===== src/rtl/data_ram_arbiter.sv =====
// Two-master arbiter for the single-port data RAM.
// Master 0 is the core LSU, master 1 is the AXI-to-memory bridge. Grants are combinational,
// ties are broken round-robin, and one response per grant comes back exactly one cycle later.
// Accesses outside the RAM window never touch the RAM and return an error response.
module data_ram_arbiter #(
    parameter int unsigned           ADDR_WIDTH = 32,
    parameter int unsigned           DATA_WIDTH = 32,
    parameter int unsigned           RAM_SIZE   = 32768,
    parameter logic [ADDR_WIDTH-1:0] BASE_ADDR  = 32'h0010_0000,
    localparam int unsigned          RAM_AW     = $clog2(RAM_SIZE / 4),
    localparam int unsigned          BE_WIDTH   = DATA_WIDTH / 8
) (
    input  logic                                clk,
    input  logic                                rst,
    // master side
    input  logic [1:0]                          m_req_i,
    input  logic [1:0][ADDR_WIDTH-1:0]          m_addr_i,
    input  logic [1:0]                          m_we_i,
    input  logic [1:0][BE_WIDTH-1:0]            m_be_i,
    input  logic [1:0][DATA_WIDTH-1:0]          m_wdata_i,
    output logic [1:0]                          m_gnt_o,
    output logic [1:0]                          m_rvalid_o,
    output logic [1:0]                          m_err_o,
    output logic [1:0][DATA_WIDTH-1:0]          m_rdata_o,
    // RAM side
    output logic                                ram_en_o,
    output logic [RAM_AW-1:0]                   ram_addr_o,
    output logic                                ram_we_o,
    output logic [BE_WIDTH-1:0]                 ram_be_o,
    output logic [DATA_WIDTH-1:0]               ram_wdata_o,
    input  logic [DATA_WIDTH-1:0]               ram_rdata_i
);

    localparam logic [ADDR_WIDTH-1:0] RamSizeBytes = ADDR_WIDTH'(RAM_SIZE);

    // Round-robin pointer: the master that wins the next tie.
    logic ptr_q, ptr_d;

    // Response pipeline stage, one entry per grant.
    logic rsp_valid_q, rsp_valid_d;
    logic rsp_idx_q,   rsp_idx_d;
    logic rsp_we_q,    rsp_we_d;
    logic rsp_err_q,   rsp_err_d;

    logic [1:0]            gnt;
    logic                  sel;
    logic [ADDR_WIDTH-1:0] sel_addr;
    logic [ADDR_WIDTH-1:0] sel_offset;
    logic                  sel_in_range;

    // Arbitration: a lone requester always wins, a tie goes to the pointer.
    always_comb begin
        gnt = 2'b00;
        if (!rst) begin
            if (m_req_i == 2'b11) begin
                gnt[ptr_q] = 1'b1;
            end else begin
                gnt = m_req_i;
            end
        end
    end

    assign m_gnt_o = gnt;

    // Select master 1 only when it is granted; otherwise master 0 feeds the RAM bus so the
    // don't-care RAM inputs stay quiet when nothing is granted.
    assign sel          = gnt[1];
    assign sel_addr     = m_addr_i[sel];
    assign sel_offset   = sel_addr - BASE_ADDR;
    // Lower bound checked separately so a wrapped subtraction cannot look in range.
    assign sel_in_range = (sel_addr >= BASE_ADDR) && (sel_offset < RamSizeBytes);

    assign ram_en_o    = (|gnt) && sel_in_range;
    assign ram_addr_o  = sel_offset[RAM_AW+1:2];
    assign ram_we_o    = m_we_i[sel];
    assign ram_be_o    = m_be_i[sel];
    assign ram_wdata_o = m_wdata_i[sel];

    // Next state: pointer hands the next tie to the other master; the response stage captures
    // what the granted access needs one cycle later.
    always_comb begin
        ptr_d = ptr_q;
        if (|gnt) begin
            ptr_d = ~sel;
        end
        rsp_valid_d = |gnt;
        rsp_idx_d   = sel;
        rsp_we_d    = m_we_i[sel];
        rsp_err_d   = ~sel_in_range;
    end

    // State registers with synchronous reset; pending responses are dropped on reset.
    always_ff @(posedge clk) begin
        if (rst) begin
            ptr_q       <= 1'b0;
            rsp_valid_q <= 1'b0;
            rsp_idx_q   <= 1'b0;
            rsp_we_q    <= 1'b0;
            rsp_err_q   <= 1'b0;
        end else begin
            ptr_q       <= ptr_d;
            rsp_valid_q <= rsp_valid_d;
            rsp_idx_q   <= rsp_idx_d;
            rsp_we_q    <= rsp_we_d;
            rsp_err_q   <= rsp_err_d;
        end
    end

    // Response steering: only the owning master sees rvalid; rdata is zero unless it carries
    // a successful read. A response pending when reset rises is suppressed immediately.
    always_comb begin
        m_rvalid_o = 2'b00;
        m_err_o    = 2'b00;
        m_rdata_o  = '0;
        if (rsp_valid_q && !rst) begin
            m_rvalid_o[rsp_idx_q] = 1'b1;
            m_err_o[rsp_idx_q]    = rsp_err_q;
            if (!rsp_we_q && !rsp_err_q) begin
                m_rdata_o[rsp_idx_q] = ram_rdata_i;
            end
        end
    end

endmodule


===== config.mk =====
export PLATFORM = asap7
export DESIGN_NAME = data_ram_arbiter
export DESIGN_NICKNAME = d
export VERILOG_FILES = /design/src/rtl/data_ram_arbiter.sv
export SDC_FILE = /design/constraint.sdc
export NUM_CORES = 1
export LEC_CHECK = 0
export BUFFER_PORTS_ARGS = -buffer_cell BUFx2_ASAP7_75t_R
export CORE_AREA = 1 1 7.6 12.7
export CORNER = BC
export CTS_BUF_LIST = BUFx4_ASAP7_75t_R
export CTS_CLUSTER_DIAMETER = 30
export DETAILED_ROUTE_END_ITERATION = 7
export DIE_AREA = 0 0 8.6 13.7
export GPL_ROUTABILITY_DRIVEN = 0
export PLACE_DENSITY_LB_ADDON = 0.2
export SKIP_CTS_REPAIR_TIMING = 1
export SLEW_MARGIN = 20
export SYNTH_ARGS = -nofsm -noshare
export SYNTH_HDL_FRONTEND = slang
export SYNTH_SLANG_ARGS = --single-unit

===== constraint.sdc =====
# times in ps, capacitances in fF
create_clock -name clk -period 190 [get_ports clk]
set_input_delay 0 -clock clk [delete_from_list [all_inputs] [get_ports clk]]
set_output_delay 0 -clock clk [all_outputs]
set_load 2 [all_outputs]

==> metrics.txt, run 1 <==
dpl hpwl=900 um; most common library cells after synthesis=AND3x1 (66), AO21x2 (49), AND2x2 (46); XOR/XNOR Fraction of Synth Area=0%; vias per std cell=5.58; CP arrival=198 ps; crit-path max FO=13; worst slew pin tran=61.3 ps; PwrDens=8280 nW/um^2; critical path's top delay family=simple AND/OR/NAND/NOR gates; fraction of registers with async set or reset after synthesis=0%; Yosys top cell area share=25.3%; TritonCTS clock tree=done; adder-cell share of the synthesized area=0%; first-pass detailed-route iteration total=4; Die Ht=13.7 um; TritonCTS Sinks=5; full die area=118 sq um; max cap viols=0; Antenna Violating Nets Remaining=0; DRC errors left=0; Post-Syn Area per Cell=0.0990 sq um; sequential element share of the synthesized area=6.38%; first-pass GRT wire length=1560 um; critical path's slowest cell=DFFHQNx1; fraction of layout cells with a size suffix above 1=82.2%; CTS Buf Count=3; post-layout util=62.3%; # IOs=295; Clock Tree Root=BUFx4; Tot Pwr=392 uW; synthesized area=22.9 sq um; dominant cells by area after synthesis=AND3x1 (25%), AO21x2 (22%), AND2x2 (18%); Initial Utilization=30.1%; CP bufs+invs=3; # nets final=698; CTS H-tree lvls=1; main combinational cell family by area after synthesis=simple AND/OR/NAND/NOR gates; Crit path top cell by count=AND2x4; worst min path class=in -> reg; RSZ-0062 raised after global routing=true; Reg clk slew, reported paths=9 ps; ys flop type=DFFHQNx1; post-route cell area=47.3 sq um; cell-by-cell trace of the critical path=AND2x4 -> OR3x2 -> BUFx6f -> INVx5 -> AND2x4 -> AO21x2 -> BUFx2; Yosys cell types=22; Ys Warns=1; Overflow after GRT=0; worst vdd ir=2.97 mV; FP Rows=43; Mapped Nets=405; Simple-Gate Fraction of Synth Area=56.1%; Core ar.=75.9 sq um; Hold WS=2.77 ps; worst setup margin=-7.96 ps; Detailed Route Iter0 Violations=49; maximum buffer depth of the clock tree=2; setup slack after placement=13.5 ps; Fin Clk Skew=0.754 ps; Area Growth Syn to Fin=107%; status=finished with violations; vias=3400; Die W=8.60 um; routed len/inst=1.74 um; largest area contributor in the netlist=AND3x1; vias in the first global route=3353; Max transition margin=80.8%; CP peak stage delay=40 ps; port bufs=290; routed wire length=1060 um; Final Hold Fails=0; Final period util=104%; # diodes=0; Critical Path Source Type=flip-flop; cell leakage power=32.7 nW; failing checks=setup timing; largest net degree at the start of global routing=52; Worst Setup Path Type=reg -> out; compound-gate portion of the synthesized area=25.4%; Mapped Cells=231; Tmin final=198 ps; most common cell in the netlist=AND3x1; final number of setup-violating endpoints=49; Yosys reg bits=5; Worst-Skew Late Latency=34 ps; Critical Path RT=190 ps; Final Max Tran Viols=0; GR Util All Layers=9.99%; Post-Place Cell Area=45.0 sq um; fmax=5.05 GHz; CP endpoint kind=primary output
-- registers in the layout (all words and copies together), names as in the netlist --
register / flops
rsp_idx_q: 1
rsp_err_q: 1
rsp_we_q: 1
ptr_q: 1
rsp_valid_q: 1
-- where the power goes --
| group | internal, mW | leakage (nW) | switching (mW) |
|---|---|---|---|
| Sequential | 0.0419 | 0.788 | 0.00122 |
| Clock | 0.0497 | 0.304 | 0.0169 |
| Combinational | 0.167 | 31.6 | 0.114 |
| Total | 0.259 | 32.7 | 0.132 |
-- tightest hold or removal path: cells and delay by family --
family	cells	cell delay (ps)
AO/OA/AOI/OAI	1	18
buffers and inverters	2	28
-- cell type report --
type	instances	area, sq um
clock buffer	4	0.408
fill	443	28.6
inverter	10	0.510
multi-input combinational	193	18.7
sequential	5	1.46
tap	86	2.51
timing repair buffer	308	23.4
timing repair inverter	3	0.306
-- worst paths after layout --
check / to / cells past startpoint / start / slack (ps)
setup / recovery: ram_wdata_o[25] / 7 / ptr_q$_SDFFE_PP0P_ / -8
hold / removal: ptr_q$_SDFFE_PP0P_ / 3 / rst / 3
setup reg to reg: rsp_we_q$_SDFF_PP0_ / 7 / ptr_q$_SDFFE_PP0P_ / 20
hold reg to reg: ptr_q$_SDFFE_PP0P_ / 3 / ptr_q$_SDFFE_PP0P_ / 68
-- placed cells by master, fill, tap and decap left out --
cell type,count
OR5x1,4
BUFx4,4
NOR2x1,2
BUFx12f,2
INVx1,9
BUFx2,289
AND2x2,45
OR2x2,3
AO21x2,49
OR3x2,1
INVx5,1
AND2x4,11
INVx4,1
OR3x1,2
BUFx6f,5
OA21x2,2
INVx6,2
AND3x1,66
NAND2x1,1
OA33x2,1
OR4x1,3
BUFx3,12
AO31x2,1
OA211x2,1
DFFHQNx1,5
OAI21x1,1
-- kinds of logic (layout without fill, tap and decap cells) --
logic type / count (synthesis) / count (layout)
AND/OR/NAND/NOR: 138 / 138
flip-flops: 5 / 5
AO/OA/AOI/OAI: 55 / 55
buffers and inverters: 33 / 325
-- layer usage --
layer	GRT usage [%]	up-vias	routed length, um
M7	0	-	0
M6	0	0	0
M5	7.55	0	124
M4	9.37	126	216
M3	16.5	372	419
M2	16.8	1512	298
M1	-	1390	-
-- stage by stage --
step | TNS (ps) | std cells
finish | -225 | 609
global route | -481 | 609
CTS | -1052 | 595
detailed placement | 0 | 591
global placement | 0 | 591
floorplan | 0 | 231
Note: power is estimated with default switching activity, not from simulation.
==> run 2, diff against run 1 <==
--- a/config.mk
+++ b/config.mk
@@ -13,7 +13,7 @@
 export DETAILED_ROUTE_END_ITERATION = 7
 export DIE_AREA = 0 0 8.6 13.7
 export GPL_ROUTABILITY_DRIVEN = 0
-export PLACE_DENSITY_LB_ADDON = 0.2
+export PLACE_DENSITY = 0.8
 export SKIP_CTS_REPAIR_TIMING = 1
 export SLEW_MARGIN = 20
 export SYNTH_ARGS = -nofsm -noshare
==> constraint.sdc (replaced) <==
# times in ps, capacitances in fF
create_clock -name clk -period 220 [get_ports clk]
set_input_delay 0 -clock clk [delete_from_list [all_inputs] [get_ports clk]]
set_output_delay 0 -clock clk [all_outputs]
set_load 2 [all_outputs]
==> metrics.txt, run 2 (synthesis results as in run 1) <==
most common cell after layout, fill and taps aside=BUFx2; routed len/inst=1.78 um; max cap viols=0; vias per std cell=5.69; Final Max Tran Viols=0; Reg clk slew, reported paths=9 ps; TritonCTS Sinks=5; Worst Setup Path Type=reg -> out; Die Ht=13.7 um; worst setup margin=10.3 ps; worst slew pin tran=67.9 ps; largest net degree at the start of global routing=54; maximum buffer depth of the clock tree=2; PwrDens=7130 nW/um^2; first-pass detailed-route iteration total=4; TritonCTS clock tree=done; FF-to-FF path depth=6; Tmin final=210 ps; # diodes=0; setup slack after placement=29.2 ps; area taken by multi-input logic gates=18.6 sq um; Final Hold Fails=0; Reg area=1.46 sq um; Net Sw Frac=34.3%; crit-path max FO=40; final number of setup-violating endpoints=0; Pint=215 uW; routed wire length=1070 um; vias in the first global route=3405; status=finished, final reports clean; Antenna Violating Nets Remaining=0; most frequent cells in the layout=BUFx2 (296), AND3x1 (66), AO21x2 (49); Detailed Route Iter0 Violations=62; Worst-Skew Late Latency=34 ps; GR Util All Layers=10.5%; cell leakage power=30.7 nW; fraction of layout cells with a size suffix above 1=82.0%; CP arrival=210 ps; CTS Buf Count=3; first-pass GRT wire length=1620 um; FILL cells=451; Overflow after GRT=0; # IOs=295; CTS H-tree lvls=1; DRC errors left=0; Hold Path Depth=3; Clock Tree Root=BUFx4; setup slack, reg-to-reg=42 ps; post-route cell area=45.9 sq um; Fin Clk Skew=0.729 ps; full die area=118 sq um; Placed Cells=589; Die W=8.60 um; Max transition margin=78.8%; vias=3425; RSZ-0062 raised after global routing=false; Reg power frac=11.4%; dpl hpwl=937 um; CP endpoint kind=primary output; Core ar.=75.9 sq um; Critical Path Source Type=flip-flop; Comb pwr share=71.0%; Tot Pwr=328 uW; clock share of power=17.6%; fmax=4.77 GHz; Final period util=95.3%; worst vdd ir=3.10 mV; Initial Utilization=30.1%; FP Rows=43; Critical Path RT=220 ps; Sw Pwr=112 uW; worst min path class=in -> reg; fin cells=602; port bufs=290; Area Growth Syn to Fin=101%; Post-Place Cell Area=44.7 sq um; # nets final=691
run 2: layout make-up:
| type | count | area share (%) |
|---|---|---|
| multi-input combinational | 193 | 40.6 |
| timing repair inverter | 2 | 0.349 |
| clock buffer | 4 | 0.889 |
| inverter | 10 | 1.11 |
| sequential | 5 | 3.18 |
| timing repair buffer | 302 | 48.4 |
| tap | 86 | 5.46 |
run 2: metrics by stage:
| step | utilization, % | setup TNS (ps) | hold slack (ps) |
|---|---|---|---|
| finish | 60.5 | 0 | 2.96 |
| global route | 60.5 | 0 | 4.94 |
| CTS | 59.5 | -235 | -13.1 |
| detailed placement | 59.0 | 0 | 22.6 |
| global placement | 59.0 | 0 | 22.2 |
| floorplan | - | 0 | 4.56 |
run 2: worst paths after layout:
check,start,to
min reg2reg,ptr_q$_SDFFE_PP0P_,ptr_q$_SDFFE_PP0P_
max reg2reg,ptr_q$_SDFFE_PP0P_,rsp_we_q$_SDFF_PP0_
min,rst,ptr_q$_SDFFE_PP0P_
max,ptr_q$_SDFFE_PP0P_,ram_addr_o[8]
run 2: worst max-delay path, stage by stage, from the launching register on:
cell	delay, ps
DFFHQNx1	39
AND2x4	19
OR3x2	39
BUFx6f	29
AO21x2	25
BUFx2	15
run 2: power by group through the flow:
stage          Sequential [mW]  Clock, mW  Combinational (mW)
2_1_floorplan           0.0382          0               0.118
3_3_place_gp            0.0383          0               0.225
3_5_place_dp            0.0384          0               0.228
4_1_cts                 0.0376     0.0584               0.228
5_1_grt                 0.0373     0.0600               0.242
6_report                0.0372     0.0578               0.233
run 2: routing by layer:
metal,wire (um),global-route usage (%),up-vias
M3,424,18.4,396
M7,0,0,-
M4,227,9.40,99
M2,322,18.6,1552
M5,97,5.94,2
M1,-,-,1376
M6,0,0,0
==> run 3, diff against run 2 <==
--- a/config.mk
+++ b/config.mk
@@ -13,9 +13,10 @@
 export DETAILED_ROUTE_END_ITERATION = 7
 export DIE_AREA = 0 0 8.6 13.7
 export GPL_ROUTABILITY_DRIVEN = 0
+export MAX_ROUTING_LAYER = M5
 export PLACE_DENSITY = 0.8
 export SKIP_CTS_REPAIR_TIMING = 1
-export SLEW_MARGIN = 20
+export SLEW_MARGIN = 40
 export SYNTH_ARGS = -nofsm -noshare
 export SYNTH_HDL_FRONTEND = slang
 export SYNTH_SLANG_ARGS = --single-unit
==> metrics.txt, run 3 (synthesis results as in run 1) <==
status=finished, final reports clean; DRC errors left=0; post-route cell area=46.2 sq um; routed len/inst=1.76 um; GR Util All Layers=13.6%; Max transition margin=77.1%; # nets final=693; fin cells=604; final number of setup-violating endpoints=0; port bufs=290; Hold WS=4.57 ps; routed wire length=1060 um; global routing usage on M2=21.3%; Post-Place Cell Area=44.7 sq um; worst slew pin tran=73.3 ps; Area Growth Syn to Fin=102%; Die W=8.60 um; Worst-Skew Late Latency=33 ps; gr busiest metal=M2; Final period util=96.8%; CP arrival=213 ps; Placed Cells=589; dpl hpwl=924 um; CP endpoint kind=primary output; M4 usage=7.07%; Critical Path Source Type=flip-flop; full die area=118 sq um; Die Ht=13.7 um; most frequent cells in the layout=BUFx2 (296), AND3x1 (66), AO21x2 (49); worst vdd ir=3.21 mV; Detailed Route Iter0 Violations=63; WL M3=425 um; Core ar.=75.9 sq um; Reg area=1.47 sq um; Clock Tree Root=BUFx4; setup slack after placement=19.3 ps; most common cell after layout, fill and taps aside=BUFx2; worst min path class=in -> reg; Initial Utilization=30.1%; worst setup margin=6.94 ps; Fin Clk Skew=0.214 ps; final setup TNS=0 ps; Critical Path RT=220 ps; Antenna Violating Nets Remaining=0; vias in the first global route=3522; maximum buffer depth of the clock tree=2; vias per std cell=5.69; TritonCTS Sinks=5; PwrDens=7100 nW/um^2; FILL cells=445; crit-path max FO=26; M4 routed WL=177 um; M3 Use GR=17.9%; Worst Setup Path Type=reg -> out; Final Hold Fails=0; fraction of layout cells with a size suffix above 1=82.2%; area taken by multi-input logic gates=18.6 sq um; Final Max Tran Viols=0; max cap viols=0; fmax=4.69 GHz; TritonCTS clock tree=done; Tot Pwr=328 uW; # IOs=295; Tmin final=213 ps; CTS H-tree lvls=1; FP Rows=43; first-pass detailed-route iteration total=3; first-pass GRT wire length=1610 um; largest net degree at the start of global routing=54; M2 wire length=372 um; cell leakage power=31.2 nW; vias=3439; # diodes=0; Overflow after GRT=0; CTS Buf Count=3; post-layout util=60.9%; Reg clk slew, reported paths=8 ps
==> run 3: changes by cell type in the layout (fill, tap and decap cells not counted) <==
| cell | before | now |
|---|---|---|
| BUFx3 | 4 | 5 |
| BUFx10 | 0 | 1 |
| DFFHQNx2 | 0 | 1 |
| DFFHQNx1 | 5 | 4 |
==> run 3: final cells by class <==
type | instances | share of cell area [%]
Timing Repair Buffer | 304 | 48.7
Multi-Input combinational cell | 193 | 40.3
Tap cell | 86 | 5.43
Sequential cell | 5 | 3.19
Inverter | 10 | 1.10
Clock buffer | 4 | 0.883
Timing Repair inverter | 2 | 0.347
==> run 3: routing by layer <==
layer / up-vias / part of all wire [%]
M1: 1380 / -
M2: 1568 / 35
M3: 387 / 40
M4: 104 / 17
M5: 0 / 8.3
M6: 0 / 0
M7: - / 0
==> run 3: final timing paths <==
kind	from	to	slack, ps	cells after the start
worst min-delay path	rst	ptr_q$_SDFFE_PP0P_	5	3
worst min register to register	ptr_q$_SDFFE_PP0P_	ptr_q$_SDFFE_PP0P_	63	2
worst max-delay path	ptr_q$_SDFFE_PP0P_	ram_we_o	7	7
worst max register to register	ptr_q$_SDFFE_PP0P_	rsp_we_q$_SDFF_PP0_	33	7
==> run 3: report_power, final <==
group | internal [mW] | total, mW | leakage (nW) | switching, mW
Combinational | 0.137 | 0.234 | 30.1 | 0.0961
Clock | 0.0429 | 0.0570 | 0.304 | 0.0141
Sequential | 0.0364 | 0.0378 | 0.828 | 0.00139
==> run 3: worst max-delay path, stage by stage, from the launching register on <==
cell      delay [ps]
DFFHQNx2          48
AND2x4            20
OR3x2             31
BUFx6f            18
INVx6             11
AND2x2            19
OR2x2             14
BUFx2             14
